--- src/rtl/pipelined_cpu_core.sv ---
// Three-stage (FD/EM/WB) core for the 10-bit ISA: full forwarding into decode,
// load-use interlock, external freeze, halt drain and a retired-instruction counter.
module pipelined_cpu_core #(
   parameter int unsigned DW  = 10,
   parameter int unsigned PCW = 10,
   parameter int unsigned RCW = 16
) (
   input  logic           clk,
   input  logic           rst,
   input  logic           stall_i,
   output logic [PCW-1:0] imem_addr,
   input  logic [9:0]     imem_data,
   output logic [DW-1:0]  dmem_addr,
   output logic [DW-1:0]  dmem_wdata,
   output logic           dmem_we,
   input  logic [DW-1:0]  dmem_rdata,
   output logic           halted,
   output logic [RCW-1:0] retire_count
);

   localparam logic [2:0] OpAlu   = 3'b000;
   localparam logic [2:0] OpMisc  = 3'b001;
   localparam logic [2:0] OpBne   = 3'b010;
   localparam logic [2:0] OpAddi  = 3'b011;
   localparam logic [2:0] OpJump  = 3'b100;
   localparam logic [2:0] OpBeq   = 3'b101;
   localparam logic [2:0] OpLoad  = 3'b110;
   localparam logic [2:0] OpStore = 3'b111;

   logic [PCW-1:0] pc_q;
   logic [DW-1:0]  rf_q [8];
   logic           halted_q;
   logic [RCW-1:0] retire_q;

   logic           em_valid_q;
   logic [2:0]     em_op_q;
   logic [1:0]     em_f_q;
   logic [2:0]     em_dst_q;
   logic [DW-1:0]  em_a_q, em_b_q;

   logic           wb_valid_q, wb_we_q;
   logic [2:0]     wb_dst_q;
   logic [DW-1:0]  wb_data_q;

   logic [2:0]     fd_op, fd_ra, fd_rb;
   logic [1:0]     fd_f;
   logic           fd_use_a, fd_use_b;

   assign fd_op    = imem_data[9:7];
   assign fd_ra    = {imem_data[2], imem_data[6:5]};
   assign fd_rb    = {imem_data[2], imem_data[4:3]};
   assign fd_f     = imem_data[1:0];
   assign fd_use_a = !(fd_op == OpJump || (fd_op == OpMisc && fd_f[1]));
   assign fd_use_b = fd_op inside {OpAlu, OpBne, OpBeq, OpStore};

   logic          em_load, em_halt, em_writes, em_fwd;
   logic [DW-1:0] em_alu, em_addr;

   assign em_load   = em_valid_q && em_op_q == OpLoad;
   assign em_halt   = em_valid_q && em_op_q == OpMisc && em_f_q == 2'b10;
   assign em_writes = em_valid_q && (em_op_q inside {OpAlu, OpAddi, OpLoad} ||
                                     (em_op_q == OpMisc && !em_f_q[1]));
   // A load's ALU output is its address, never forwardable data.
   assign em_fwd    = em_writes && !em_load;
   assign em_addr   = em_a_q + DW'(em_f_q);

   always_comb begin
      em_alu = '0;
      case (em_op_q)
         OpAlu: begin
            case (em_f_q)
               2'b00:   em_alu = em_a_q + em_b_q;
               2'b01:   em_alu = em_a_q - em_b_q;
               2'b10:   em_alu = DW'($signed(em_a_q) < $signed(em_b_q));
               default: em_alu = ~(em_a_q & em_b_q);
            endcase
         end
         OpMisc:  em_alu = em_f_q[0] ? {em_a_q[DW-2:0], 1'b0} : {1'b0, em_a_q[DW-1:1]};
         OpAddi:  em_alu = em_a_q + {{(DW-2){em_f_q[1]}}, em_f_q};
         default: em_alu = '0;
      endcase
   end

   logic [DW-1:0] fd_a, fd_b;

   always_comb begin
      fd_a = rf_q[fd_ra];
      fd_b = rf_q[fd_rb];
      if (wb_valid_q && wb_we_q && wb_dst_q == fd_ra) fd_a = wb_data_q;
      if (wb_valid_q && wb_we_q && wb_dst_q == fd_rb) fd_b = wb_data_q;
      if (em_fwd && em_dst_q == fd_ra) fd_a = em_alu;
      if (em_fwd && em_dst_q == fd_rb) fd_b = em_alu;
   end

   logic           load_use, taken, advance;
   logic [PCW-1:0] pc_next;

   assign load_use = em_load && ((fd_use_a && em_dst_q == fd_ra) ||
                                 (fd_use_b && em_dst_q == fd_rb));
   assign taken    = (fd_op == OpBne && fd_a != fd_b) || (fd_op == OpBeq && fd_a == fd_b);
   assign advance  = !stall_i && !halted_q;

   always_comb begin
      pc_next = pc_q + PCW'(1);
      if (fd_op == OpJump)  pc_next = pc_q + PCW'($signed(imem_data[6:0]));
      else if (taken)       pc_next = pc_q + PCW'(1) + PCW'(fd_f);
   end

   always_ff @(posedge clk or posedge rst) begin
      if (rst) begin
         pc_q       <= '0;
         halted_q   <= 1'b0;
         retire_q   <= '0;
         em_valid_q <= 1'b0;
         em_op_q    <= '0;
         em_f_q     <= '0;
         em_dst_q   <= '0;
         em_a_q     <= '0;
         em_b_q     <= '0;
         wb_valid_q <= 1'b0;
         wb_we_q    <= 1'b0;
         wb_dst_q   <= '0;
         wb_data_q  <= '0;
         for (int i = 0; i < 8; i++) rf_q[i] <= '0;
      end else if (advance) begin
         em_op_q  <= fd_op;
         em_f_q   <= fd_f;
         em_dst_q <= fd_rb;
         em_a_q   <= fd_a;
         em_b_q   <= fd_b;
         // HALT in EM squashes FD and freezes PC; interlock inserts a bubble.
         if (em_halt) begin
            halted_q   <= 1'b1;
            em_valid_q <= 1'b0;
         end else if (load_use) begin
            em_valid_q <= 1'b0;
         end else begin
            pc_q       <= pc_next;
            em_valid_q <= 1'b1;
         end
         wb_valid_q <= em_valid_q && !em_halt;
         wb_we_q    <= em_writes;
         wb_dst_q   <= em_dst_q;
         wb_data_q  <= em_load ? dmem_rdata : em_alu;
         if (wb_valid_q) retire_q <= retire_q + RCW'(1);
         if (wb_valid_q && wb_we_q) rf_q[wb_dst_q] <= wb_data_q;
      end
   end

   assign imem_addr    = pc_q;
   assign dmem_addr    = em_addr;
   assign dmem_we      = em_valid_q && em_op_q == OpStore && !stall_i && !halted_q;
   assign dmem_wdata   = dmem_we ? em_b_q : '0;
   assign halted       = halted_q;
   assign retire_count = retire_q;

endmodule

--- config.mk ---
export PLATFORM = ihp-sg13g2
export DESIGN_NAME = pipelined_cpu_core
export DESIGN_NICKNAME = d
export VERILOG_FILES = /design/src/rtl/pipelined_cpu_core.sv
export SDC_FILE = /design/constraint.sdc
export NUM_CORES = 1
export LEC_CHECK = 0
export ABC_AREA = 0
export BUFFER_PORTS_ARGS = -buffer_cell sg13g2_buf_2
export CAP_MARGIN = 20
export CORE_MARGIN = 17
export CORE_UTILIZATION = 45
export CTS_BUF_LIST = sg13g2_buf_16
export CTS_CLUSTER_DIAMETER = 100
export DETAILED_ROUTE_END_ITERATION = 10
export GPL_ROUTABILITY_DRIVEN = 0
export GPL_TIMING_DRIVEN = 0
export SLEW_MARGIN = 20
export SYNTH_ARGS = -nofsm -noshare
export SYNTH_HDL_FRONTEND = slang
export SYNTH_SLANG_ARGS = --single-unit
export TNS_END_PERCENT = 5
--- constraint.sdc ---
create_clock -name clk -period 4.1 [get_ports clk]
set_clock_uncertainty 0.15 [all_clocks]
set_input_delay 0.82 -clock clk [delete_from_list [all_inputs] [get_ports clk]]
set_output_delay 0.82 -clock clk [all_outputs]
set_load 0.01 [all_outputs]
## Yosys cells after proc, flatten, opt, wreduce, memory -nomap -nowiden

Cells that the tools add are included.

| storage, ports and cells | value |
|---|---|
| input port bits | 23 |
| register bits | 151 |

| operators by class | value |
|---|---|
| equality and inequality tests | 17 |
| multiplexer cells | 22 |
| $add $sub $neg | 8 |
| $lt $le $gt $ge | 5 |
| bitwise operators | 7 |
| reductions and logical operators | 42 |

Operators with widths:

| kind | number |
|---|---|
| 10-bit 2-to-1 mux | 14 |
| 80-bit bitwise mux | 1 |
| 10-bit binary-select mux with 3-bit select | 2 |
| 10-bit case mux with 3 select lines | 2 |
| 10-bit adder | 3 |
| 10-bit demux with 3-bit select | 1 |
| 1-bit logical AND | 23 |
| 10-bit by 2-bit adder with 10-bit output | 2 |
| 16-bit by 1-bit adder with 16-bit output, second input constant | 1 |
| 3-bit equality test, second input constant | 5 |
| 3-bit equality test | 4 |
| 4-bit greater-or-equal comparator, second input constant | 3 |
| 3-bit inverter with 4-bit output | 3 |
| 10-bit by 1-bit adder with 10-bit output, second input constant | 1 |
| 10-bit AND | 1 |
| 10-bit equality test | 1 |
| 10-bit less-than comparator | 1 |
| 10-bit inequality test | 1 |
| 10-bit inverter | 1 |
| 10-bit subtractor | 1 |
| 3-bit by 1-bit equality test with 1-bit output, second input constant | 2 |
| 3-bit by 2-bit equality test with 1-bit output, second input constant | 2 |
| 1-bit zero test | 6 |
| 3-bit zero test | 2 |
| other kinds (11) | 18 |

## Depth between registers and ports, before layout

Gate-level depths: netlist of run 1.

| depth | value |
|---|---|
| depth after elaboration | 12 |
| gate-level depth with buffers | 19 |
| mapped depth without buffers | 15 |

## Worst setup path before layout of run 1

No wires, ideal clock.

| timing path | value |
|---|---|
| path type | in2reg |
| start | in imem_data[5] |
| end | reg pc_q[8], in the netlist imem_addr[8] |
| buffers on the path | 3 |
| stages on the path | 18 |
| slack | 0.758 ns |
| arrival time | 3.068 ns |
| path through | buf_2 > buf_2 > buf_4 > mux4_1 > nand2_1 > a21oi_1 > a21oi_1 > o21ai_1 > nor2_1 > nor3_1 > a221oi_1 > and4_1 > nand4_1 > mux2_2 > a21o_2 > o21ai_1 > nand3b_1 > xnor2_1 |

| on the way | value |
|---|---|
| word-level cells in the longest chain between the ends | 11 |
| elaborated cells between the ends (all ways) | 23 |
| those cells by class | add/sub: 1; eq/ne: 4; mux: 7; bitwise: 2; reduce/logical: 9 |

RTL lines:

| what | RTL line | RTL |
|---|---|---|
| start, declared | 12 | `input logic [9:0] imem_data,` |
| 3-bit inverter with 4-bit output (implied by the code) | 87 | `fd_a = rf_q[fd_ra];` |
| 10-bit binary-select mux with 3-bit select | 87 |  |
| 10-bit 2-to-1 mux (implied by the code) (2 in a row) | 87 |  |
| 10-bit 2-to-1 mux | 89 | `if (wb_valid_q && wb_we_q && wb_dst_q == fd_ra) fd_a = wb_data_q;` |
| 10-bit 2-to-1 mux | 91 | `if (em_fwd && em_dst_q == fd_ra) fd_a = em_alu;` |
| 10-bit inequality test / 10-bit equality test (equally long branches) | 100 | `assign taken = (fd_op == OpBne && fd_a != fd_b) \|\| (fd_op == OpBeq && fd_a == fd_b);` |
| 1-bit logical AND | 100 |  |
| 1-bit logical OR | 100 |  |
| 10-bit 2-to-1 mux | 106 | `else if (taken) pc_next = pc_q + PCW'(1) + PCW'(fd_f);` |
| 10-bit 2-to-1 mux | 105 | `if (fd_op == OpJump) pc_next = pc_q + PCW'($signed(imem_data[6:0]));` |
| end signal, assigned | 138 | `pc_q <= pc_next;` |
| end, declared | 30 | `logic [PCW-1:0] pc_q;` |

Parallel ways exist; a longest one is shown, timed or not. The select of a mux whose other input is x is not followed.
A chain may end at the register's enable or synchronous reset.

## Worst setup path after layout of run 1

| timing path | value |
|---|---|
| start | in imem_data[4] |
| end | reg pc_q[8], in the netlist imem_addr[8] |

| on the way | value |
|---|---|
| word-level cells in the longest chain between the ends | 11 |
| elaborated cells between the ends (all ways) | 23 |
| those cells by class | add/sub: 1; eq/ne: 4; mux: 7; bitwise: 2; reduce/logical: 9 |

RTL lines:

| what | RTL line | RTL |
|---|---|---|
| 3-bit inverter with 4-bit output (implied by the code) | 88 | `fd_b = rf_q[fd_rb];` |
| 10-bit binary-select mux with 3-bit select | 88 |  |
| 10-bit 2-to-1 mux (implied by the code) (2 in a row) | 88 |  |
| 10-bit 2-to-1 mux | 90 | `if (wb_valid_q && wb_we_q && wb_dst_q == fd_rb) fd_b = wb_data_q;` |
| 10-bit 2-to-1 mux | 92 | `if (em_fwd && em_dst_q == fd_rb) fd_b = em_alu;` |
| 10-bit inequality test / 10-bit equality test (equally long branches) | 100 |  |
| 1-bit logical AND | 100 |  |
| 1-bit logical OR | 100 |  |
| 10-bit 2-to-1 mux | 106 |  |
| 10-bit 2-to-1 mux | 105 |  |

Parallel ways exist; a longest one is shown, timed or not. The select of a mux whose other input is x is not followed.

==> impl_metrics.toml, run 1 <==
[run_status]
status = "finished with violations"
violations = "fanout limit"

[sta]
finalSetupViolations = 0
hold_viol = 0
rsz0062_at_grt = "false"
drv_slew = 0
fmax_mhz = 255.0
drv_fanout = 1
setup_slack_ns = 0.1783
fin_crit_sh = 0.9565
max_slew_margin = 0.6450
worst_slew_pin_slew_ns = 0.8901
period_needed_ns = 3.922

[global_route]
grt_overflow = 0
grtUsageTotal = 0.1055
grt_use_metal2 = 0.2684
first_global_vias = 10270
grt_max_degree = 17
antenna_found_initial = 0
use_metal3 = 0.1620
grt_pass1_wl_mm = 74.15
top_usage_layer = "Metal2"
grtUsagemetal4 = 0.003024

[power_and_ir_drop]
p_sw_mw = 2.563
swShare = 0.3089
total_power_mw = 8.298
leakage_nw = 1418
power_frac_seq = 0.344
p_per_area_nw_per_um2 = 350.3
power_frac_comb = 0.370
p_clk_frac = 0.287
ir_worst_vdd_v = 0.007094
p_int_mw = 5.733

[setup_path]
worst_ep_required_time_ns = 4.11
critical_path_class = "in2reg"
cp-start-kind = "primary input"
r2r_setup_slack_ns = 0.41
cpMostUsedCell = "buf_1"
crit_path_end_kind = "flip-flop"
slowest_stage = "buf_1"
path_cells = "buf_1, buf_2, buf_1, buf_1, buf_1, a21oi_1, o21ai_1, xnor2_1, a21oi_1, a221oi_1, nand4_1, buf_2, buf_1, mux2_2, a21o_2, o21ai_1, nand3b_1, xnor2_1"
critPathBufInv = 7
crit_fanout = 8
crit_family = "buffers and inverters"
arrival_ns = 3.93
cp_slowest_stage_delay_ns = 0.27

[final_layout]
area_delta_synth_final_pct = 18.09
nets = 1492
final_cell_mix = "buf_1 (180), dfrbpq_1 (151), nand2_1 (120)"
fillers = 2397
drive_above_1_share = 0.1186
layout_commonest_cell = "buf_1"
fin_cells = 1476
diodes = 0

[clocking]
ctsLongestPathBuffers = 3
clkSinkCount = 151
numCtsBuffers = 49
cts_max_level = 5
root_buffer = "buf_16"
cts_hold_buf = 0
clk_pin_slew_ns = 0.02
clk_latency_ns = 0.29
cts_tree = "done"

[logic_synthesis]
yosys.cell_types.count = 39
synth.cell_area_um2 = 20060
ys_ff_latch = 151
synth_top_cell_area_share = 0.3688
synth_nets = 1271
avgSynthCellArea_um2 = 16.07
syn_inst = 1248
ys_seq_area_frac = 0.3688
yosysTopAreaCell = "dfrbpq_1"
synth_warnings = 1
yosys-top-cells-area = "dfrbpq_1 (37%), mux2_1 (10%), mux4_1 (7.6%), nand2_1 (4.3%), a21oi_1 (4.3%)"

[drt]
drc = 0
drtIter0Drc = 639
vias_per_cell = 7.006
routed_wirelength_mm = 48.85
dr.pass1.iters = 5
vias = 10340
ant_nets = 0
avgRoutedWirePerCell_um = 33.10

[placement]
dp_hpwl_mm = 37.42
pre_cts_ws_ns = -0.4921
dp.cells = 1416
portBuffers = 63

[run]
maxCapViolations = 0

[floorplanning]
die_y_um = 245.1
start_util = 0.4578
core_area_um2 = 43810
rows = 55
die_w_um = 245.1
nWellTaps = 0
die_area_um2 = 60080
io_pins = 71

[worst_hold_path]
min_path_type = "reg2reg"
[layout make-up]
class | instances | area [um2] | share of cell area
multi-input combinational | 942 | 11370 | 0.4799
clock buffer | 49 | 2223 | 0.09384
timing repair buffer | 170 | 1357 | 0.05730
inverter | 32 | 176.0 | 0.007431
clock inverter | 9 | 48.99 | 0.002068
sequential | 151 | 7397 | 0.3123
buffer | 123 | 1116 | 0.04711
[state kept, by name, summed over array words and instances, names as in the netlist]
| register | count |
|---|---|
| em_a_q | 10 |
| em_b_q | 10 |
| em_dst_q | 3 |
| em_f_q | 2 |
| em_op_q | 3 |
| em_valid_q | 1 |
| halted | 1 |
| imem_addr | 10 |
| retire_count | 16 |
| rf_q | 80 |
| wb_data_q | 10 |
| wb_dst_q | 3 |
| wb_valid_q | 1 |
| wb_we_q | 1 |
[path summary, 6_finish.rpt]
kind / end / cells past startpoint / from
max: imem_addr[8]$_DFFE_PP0P_ / 18 / imem_data[4]
min: imem_addr[9]$_DFFE_PP0P_ / 1 / imem_addr[9]$_DFFE_PP0P_
max reg2reg: imem_addr[8]$_DFFE_PP0P_ / 17 / em_op_q[1]$_DFFE_PP0P_
min reg2reg: imem_addr[9]$_DFFE_PP0P_ / 1 / imem_addr[9]$_DFFE_PP0P_
max in group asynchronous: rf_q[70]$_DFFE_PP0P_ / 6 / rst
min in group asynchronous: retire_count[1]$_DFFE_PP0P_ / 3 / rst
[cell families (layout without fill, tap and decap cells)]
| logic type | count (synthesis) | count (layout) | synth area share |
|---|---|---|---|
| and+or+nand+nor | 445 | 445 | 0.1966 |
| DFF | 151 | 151 | 0.3688 |
| xor gates and xnor gates | 89 | 89 | 0.06441 |
| AOI/OAI and AO/OA | 257 | 257 | 0.1292 |
| muxes | 151 | 151 | 0.1765 |
| buffers and inverters | 155 | 383 | 0.06441 |
[cell usage after synthesis (all sizes together)]
master  number
nor2        85
nand4       13
xnor2       53
nand2      121
dfrbpq     151
xor2        36
or3          3
nor2b       30
and3        11
or4          4
mux2       111
and4         9
mux4        40
nand3       29
nand2b      28
nor3        29
or2         18
nor4        18
nand3b      12
o21ai       94
a21o        25
a221oi      25
a21oi       95
buf        123
and2        35
inv         32
a22oi       18
[worst register-to-register path, stage delays in order (launching register included)]
cell and delay, ns:
dfrbpq_1 0.19, buf_2 0.10, buf_1 0.14, nor3_1 0.72, nand2_1 0.38, a221oi_1 0.22
nor4_2 0.11, nand2_2 0.09, mux2_1 0.19, a221oi_1 0.27, nand4_1 0.15, buf_2 0.12
buf_1 0.09, mux2_2 0.16, a21o_2 0.16, o21ai_1 0.10, nand3b_1 0.12, xnor2_1 0.11
[per-stage QoR]
step | instance area [um2] | hold WS (ns) | setup TNS, ns | util
after floorplan | 20060 | 0.1274 | 0 | -
after global placement | 20630 | 0.1204 | -118.09 | 0.4709
after detailed placement | 21390 | 0.1237 | -4.424 | 0.4883
after CTS | 23670 | 0.1299 | 0 | 0.5402
after global routing | 23690 | 0.1473 | 0 | 0.5407
final | 23690 | 0.1254 | 0 | 0.5407
[repair_timing]
action / CTS / global route
endpoints found under the hold margin: 0 / 0
resized for setup: 3 / 1
setup buffers: 0 / 2
pin swaps: 0 / 1
endpoints found under the setup margin: 10 / 9
cloned: 0 / 0
[routing by layer]
layer	share of wire	vias up	wire length, um
Metal5	0.0016	-	77
Metal1	-	5007	-
Metal2	0.50	4938	24590
Metal4	0.059	4	2893
Metal3	0.44	392	21290
[power by group through the flow]
| stage | clock, mW | combinational (mW) | sequential, mW |
|---|---|---|---|
| after global routing | 2.46 | 3.34 | 2.89 |
| after CTS | 2.38 | 3.00 | 2.85 |
| after detailed placement | 0 | 2.97 | 2.86 |
| final | 2.38 | 3.07 | 2.85 |
| after global placement | 0 | 2.84 | 2.87 |
| after floorplan | 0 | 2.16 | 2.83 |
Note: power is estimated with default switching activity, not from simulation.
==> run 2: changes to the inputs <==
--- a/config.mk
+++ b/config.mk
@@ -6,13 +6,13 @@
 export NUM_CORES = 1
 export LEC_CHECK = 0
 export ABC_AREA = 0
-export BUFFER_PORTS_ARGS = -buffer_cell sg13g2_buf_2
 export CAP_MARGIN = 20
 export CORE_MARGIN = 17
 export CORE_UTILIZATION = 45
 export CTS_BUF_LIST = sg13g2_buf_16
 export CTS_CLUSTER_DIAMETER = 100
 export DETAILED_ROUTE_END_ITERATION = 10
+export DONT_BUFFER_PORTS = 1
 export GPL_ROUTABILITY_DRIVEN = 0
 export GPL_TIMING_DRIVEN = 0
 export SLEW_MARGIN = 20
==> impl_metrics.toml, run 2 (synthesized netlist as in run 1, its figures left out) <==
[run_status]
status = "finished with violations"
violations = "fanout limit"

[final_layout]
drive_above_1_share = 0.07997
utilization = 0.5276
regMostFlops = "rf_q"
fillers = 2408
nets = 1429
multi_input_area_um2 = 11370
fin_cells = 1413
largest_register_ffs = 80
area_delta_synth_final_pct = 15.25
fin_area_um2 = 23120
final_cell_mix = "buf_1 (179), dfrbpq_1 (151), nand2_1 (120)"
diodes = 0
layout_commonest_cell = "buf_1"
regArea_um2 = 7397

[floorplanning]
core_area_um2 = 43810
die_w_um = 245.1
die_y_um = 245.1
nWellTaps = 0
io_pins = 71
die_area_um2 = 60080
start_util = 0.4578
rows = 55

[drt]
drtIter0Drc = 648
dr_wl_metal4_mm = 2.594
routed_wirelength_mm = 48.71
vias = 10160
vias_per_cell = 7.192
dr.pass1.iters = 5
drc = 0
avgRoutedWirePerCell_um = 34.47
wl_metal2_mm = 24.99
metal3WireLength_mm = 21.12
ant_nets = 0

[setup_path]
cpMostUsedCell = "buf_2"
arrival_ns = 3.90
slowest_stage = "mux4_1"
cp-start-kind = "primary input"
cp_slowest_stage_delay_ns = 0.29
r2r_start = "em_op_q[1]$_DFFE_PP0P_"
worst_ep_required_time_ns = 4.11
path_cells = "buf_2, buf_4, buf_2, buf_4, buf_2, mux4_1, a21oi_1, o21ai_1, xor2_1, a21oi_1, nand2_1, o21ai_1, a21o_1, nand4_1, buf_2, buf_1, mux2_2, a21o_2, o21ai_1, nand3b_1, xnor2_1"
crit_path_end_kind = "flip-flop"
critical_path_class = "in2reg"
startpoint = "imem_data[3]"
crit_fanout = 8

[clocking]
cts_max_level = 5
clk_pin_slew_ns = 0.02
clkSinkCount = 151
root_buffer = "buf_16"
ctsLongestPathBuffers = 3
clk_latency_ns = 0.29
numCtsBuffers = 49
cts_tree = "done"

[global_route]
first_global_vias = 10140
grt_pass1_wl_mm = 73.77
grtUsageTotal = 0.1054
grt_max_degree = 17
antenna_found_initial = 0
grt_overflow = 0

[sta]
worst_slew_pin_slew_ns = 1.027
drv_fanout = 1
setup_slack_ns = 0.2138
fin_setup_tns_ns = 0
fmax_mhz = 257.3
finalSetupViolations = 0
rsz0062_at_grt = "false"
hold_viol = 0
max_slew_margin = 0.5906
fin_crit_sh = 0.9479
timing.hold.ws_ns = 0.1531
drv_slew = 0
period_needed_ns = 3.886

[power_and_ir_drop]
leakage_nw = 1450
p_per_area_nw_per_um2 = 354.9
ir_worst_vdd_v = 0.008417
total_power_mw = 8.204

[placement]
dp.cells = 1353
postPlaceCellArea_um2 = 20820
pre_cts_ws_ns = -0.4559
dp_hpwl_mm = 37.46
portBuffers = 0

[worst_hold_path]
min_path_type = "reg2reg"
min_from = "wb_we_q$_DFFE_PP0P_"

[run]
maxCapViolations = 0
==> run 2: cell type report <==
cell class,instances,share of cell area
multi-input combinational,942,0.4918
sequential,151,0.3200
clock buffer,49,0.09615
buffer,123,0.04827
timing repair buffer,107,0.03407
inverter,32,0.007614
clock inverter,9,0.002119
==> run 2: critical path: cells and delay by family <==
family | cells | cell delay (ns)
XOR/XNOR | 2 | 0.25
AO/OA/AOI/OAI | 7 | 0.86
multiplexers | 2 | 0.44
AND/OR/NAND/NOR | 3 | 0.31
buffers and inverters | 7 | 1.21
==> run 2: repair_timing <==
action                     4_1_cts  5_1_grt
gates resized for setup          2        3
setup buffers                    0        2
setup endpoints to repair        9       10
hold buffers                     0        0
pin swaps                        0        1
==> run 2: metal layers <==
layer / global-route usage / part of all wire / up-vias
Metal1: - / - / 4878
Metal2: 0.2698 / 0.51 / 4920
Metal3: 0.1623 / 0.43 / 364
Metal4: 0.001296 / 0.053 / 0
Metal5: 0 / 0 / -
==> run 2: report_power, final <==
group	total (mW)	switching [mW]	internal, mW
logic	2.94	1.65	1.29
clock network	2.38	0.639	1.74
registers	2.88	0.241	2.64
total	8.20	2.53	5.67
==> run 2: path summary, 6_finish.rpt <==
path                                                to  cells past startpoint  slack [ns]
setup / recovery              imem_addr[8]$_DFFE_PP0P_                     21        0.21
hold / removal                     wb_we_q$_DFFE_PP0P_                      2        0.15
setup reg to reg              imem_addr[8]$_DFFE_PP0P_                     17        0.42
hold reg to reg                    wb_we_q$_DFFE_PP0P_                      2        0.15
max in group asynchronous  retire_count[5]$_DFFE_PP0P_                      6        2.04
min in group asynchronous       wb_valid_q$_DFFE_PP0P_                      3        0.96
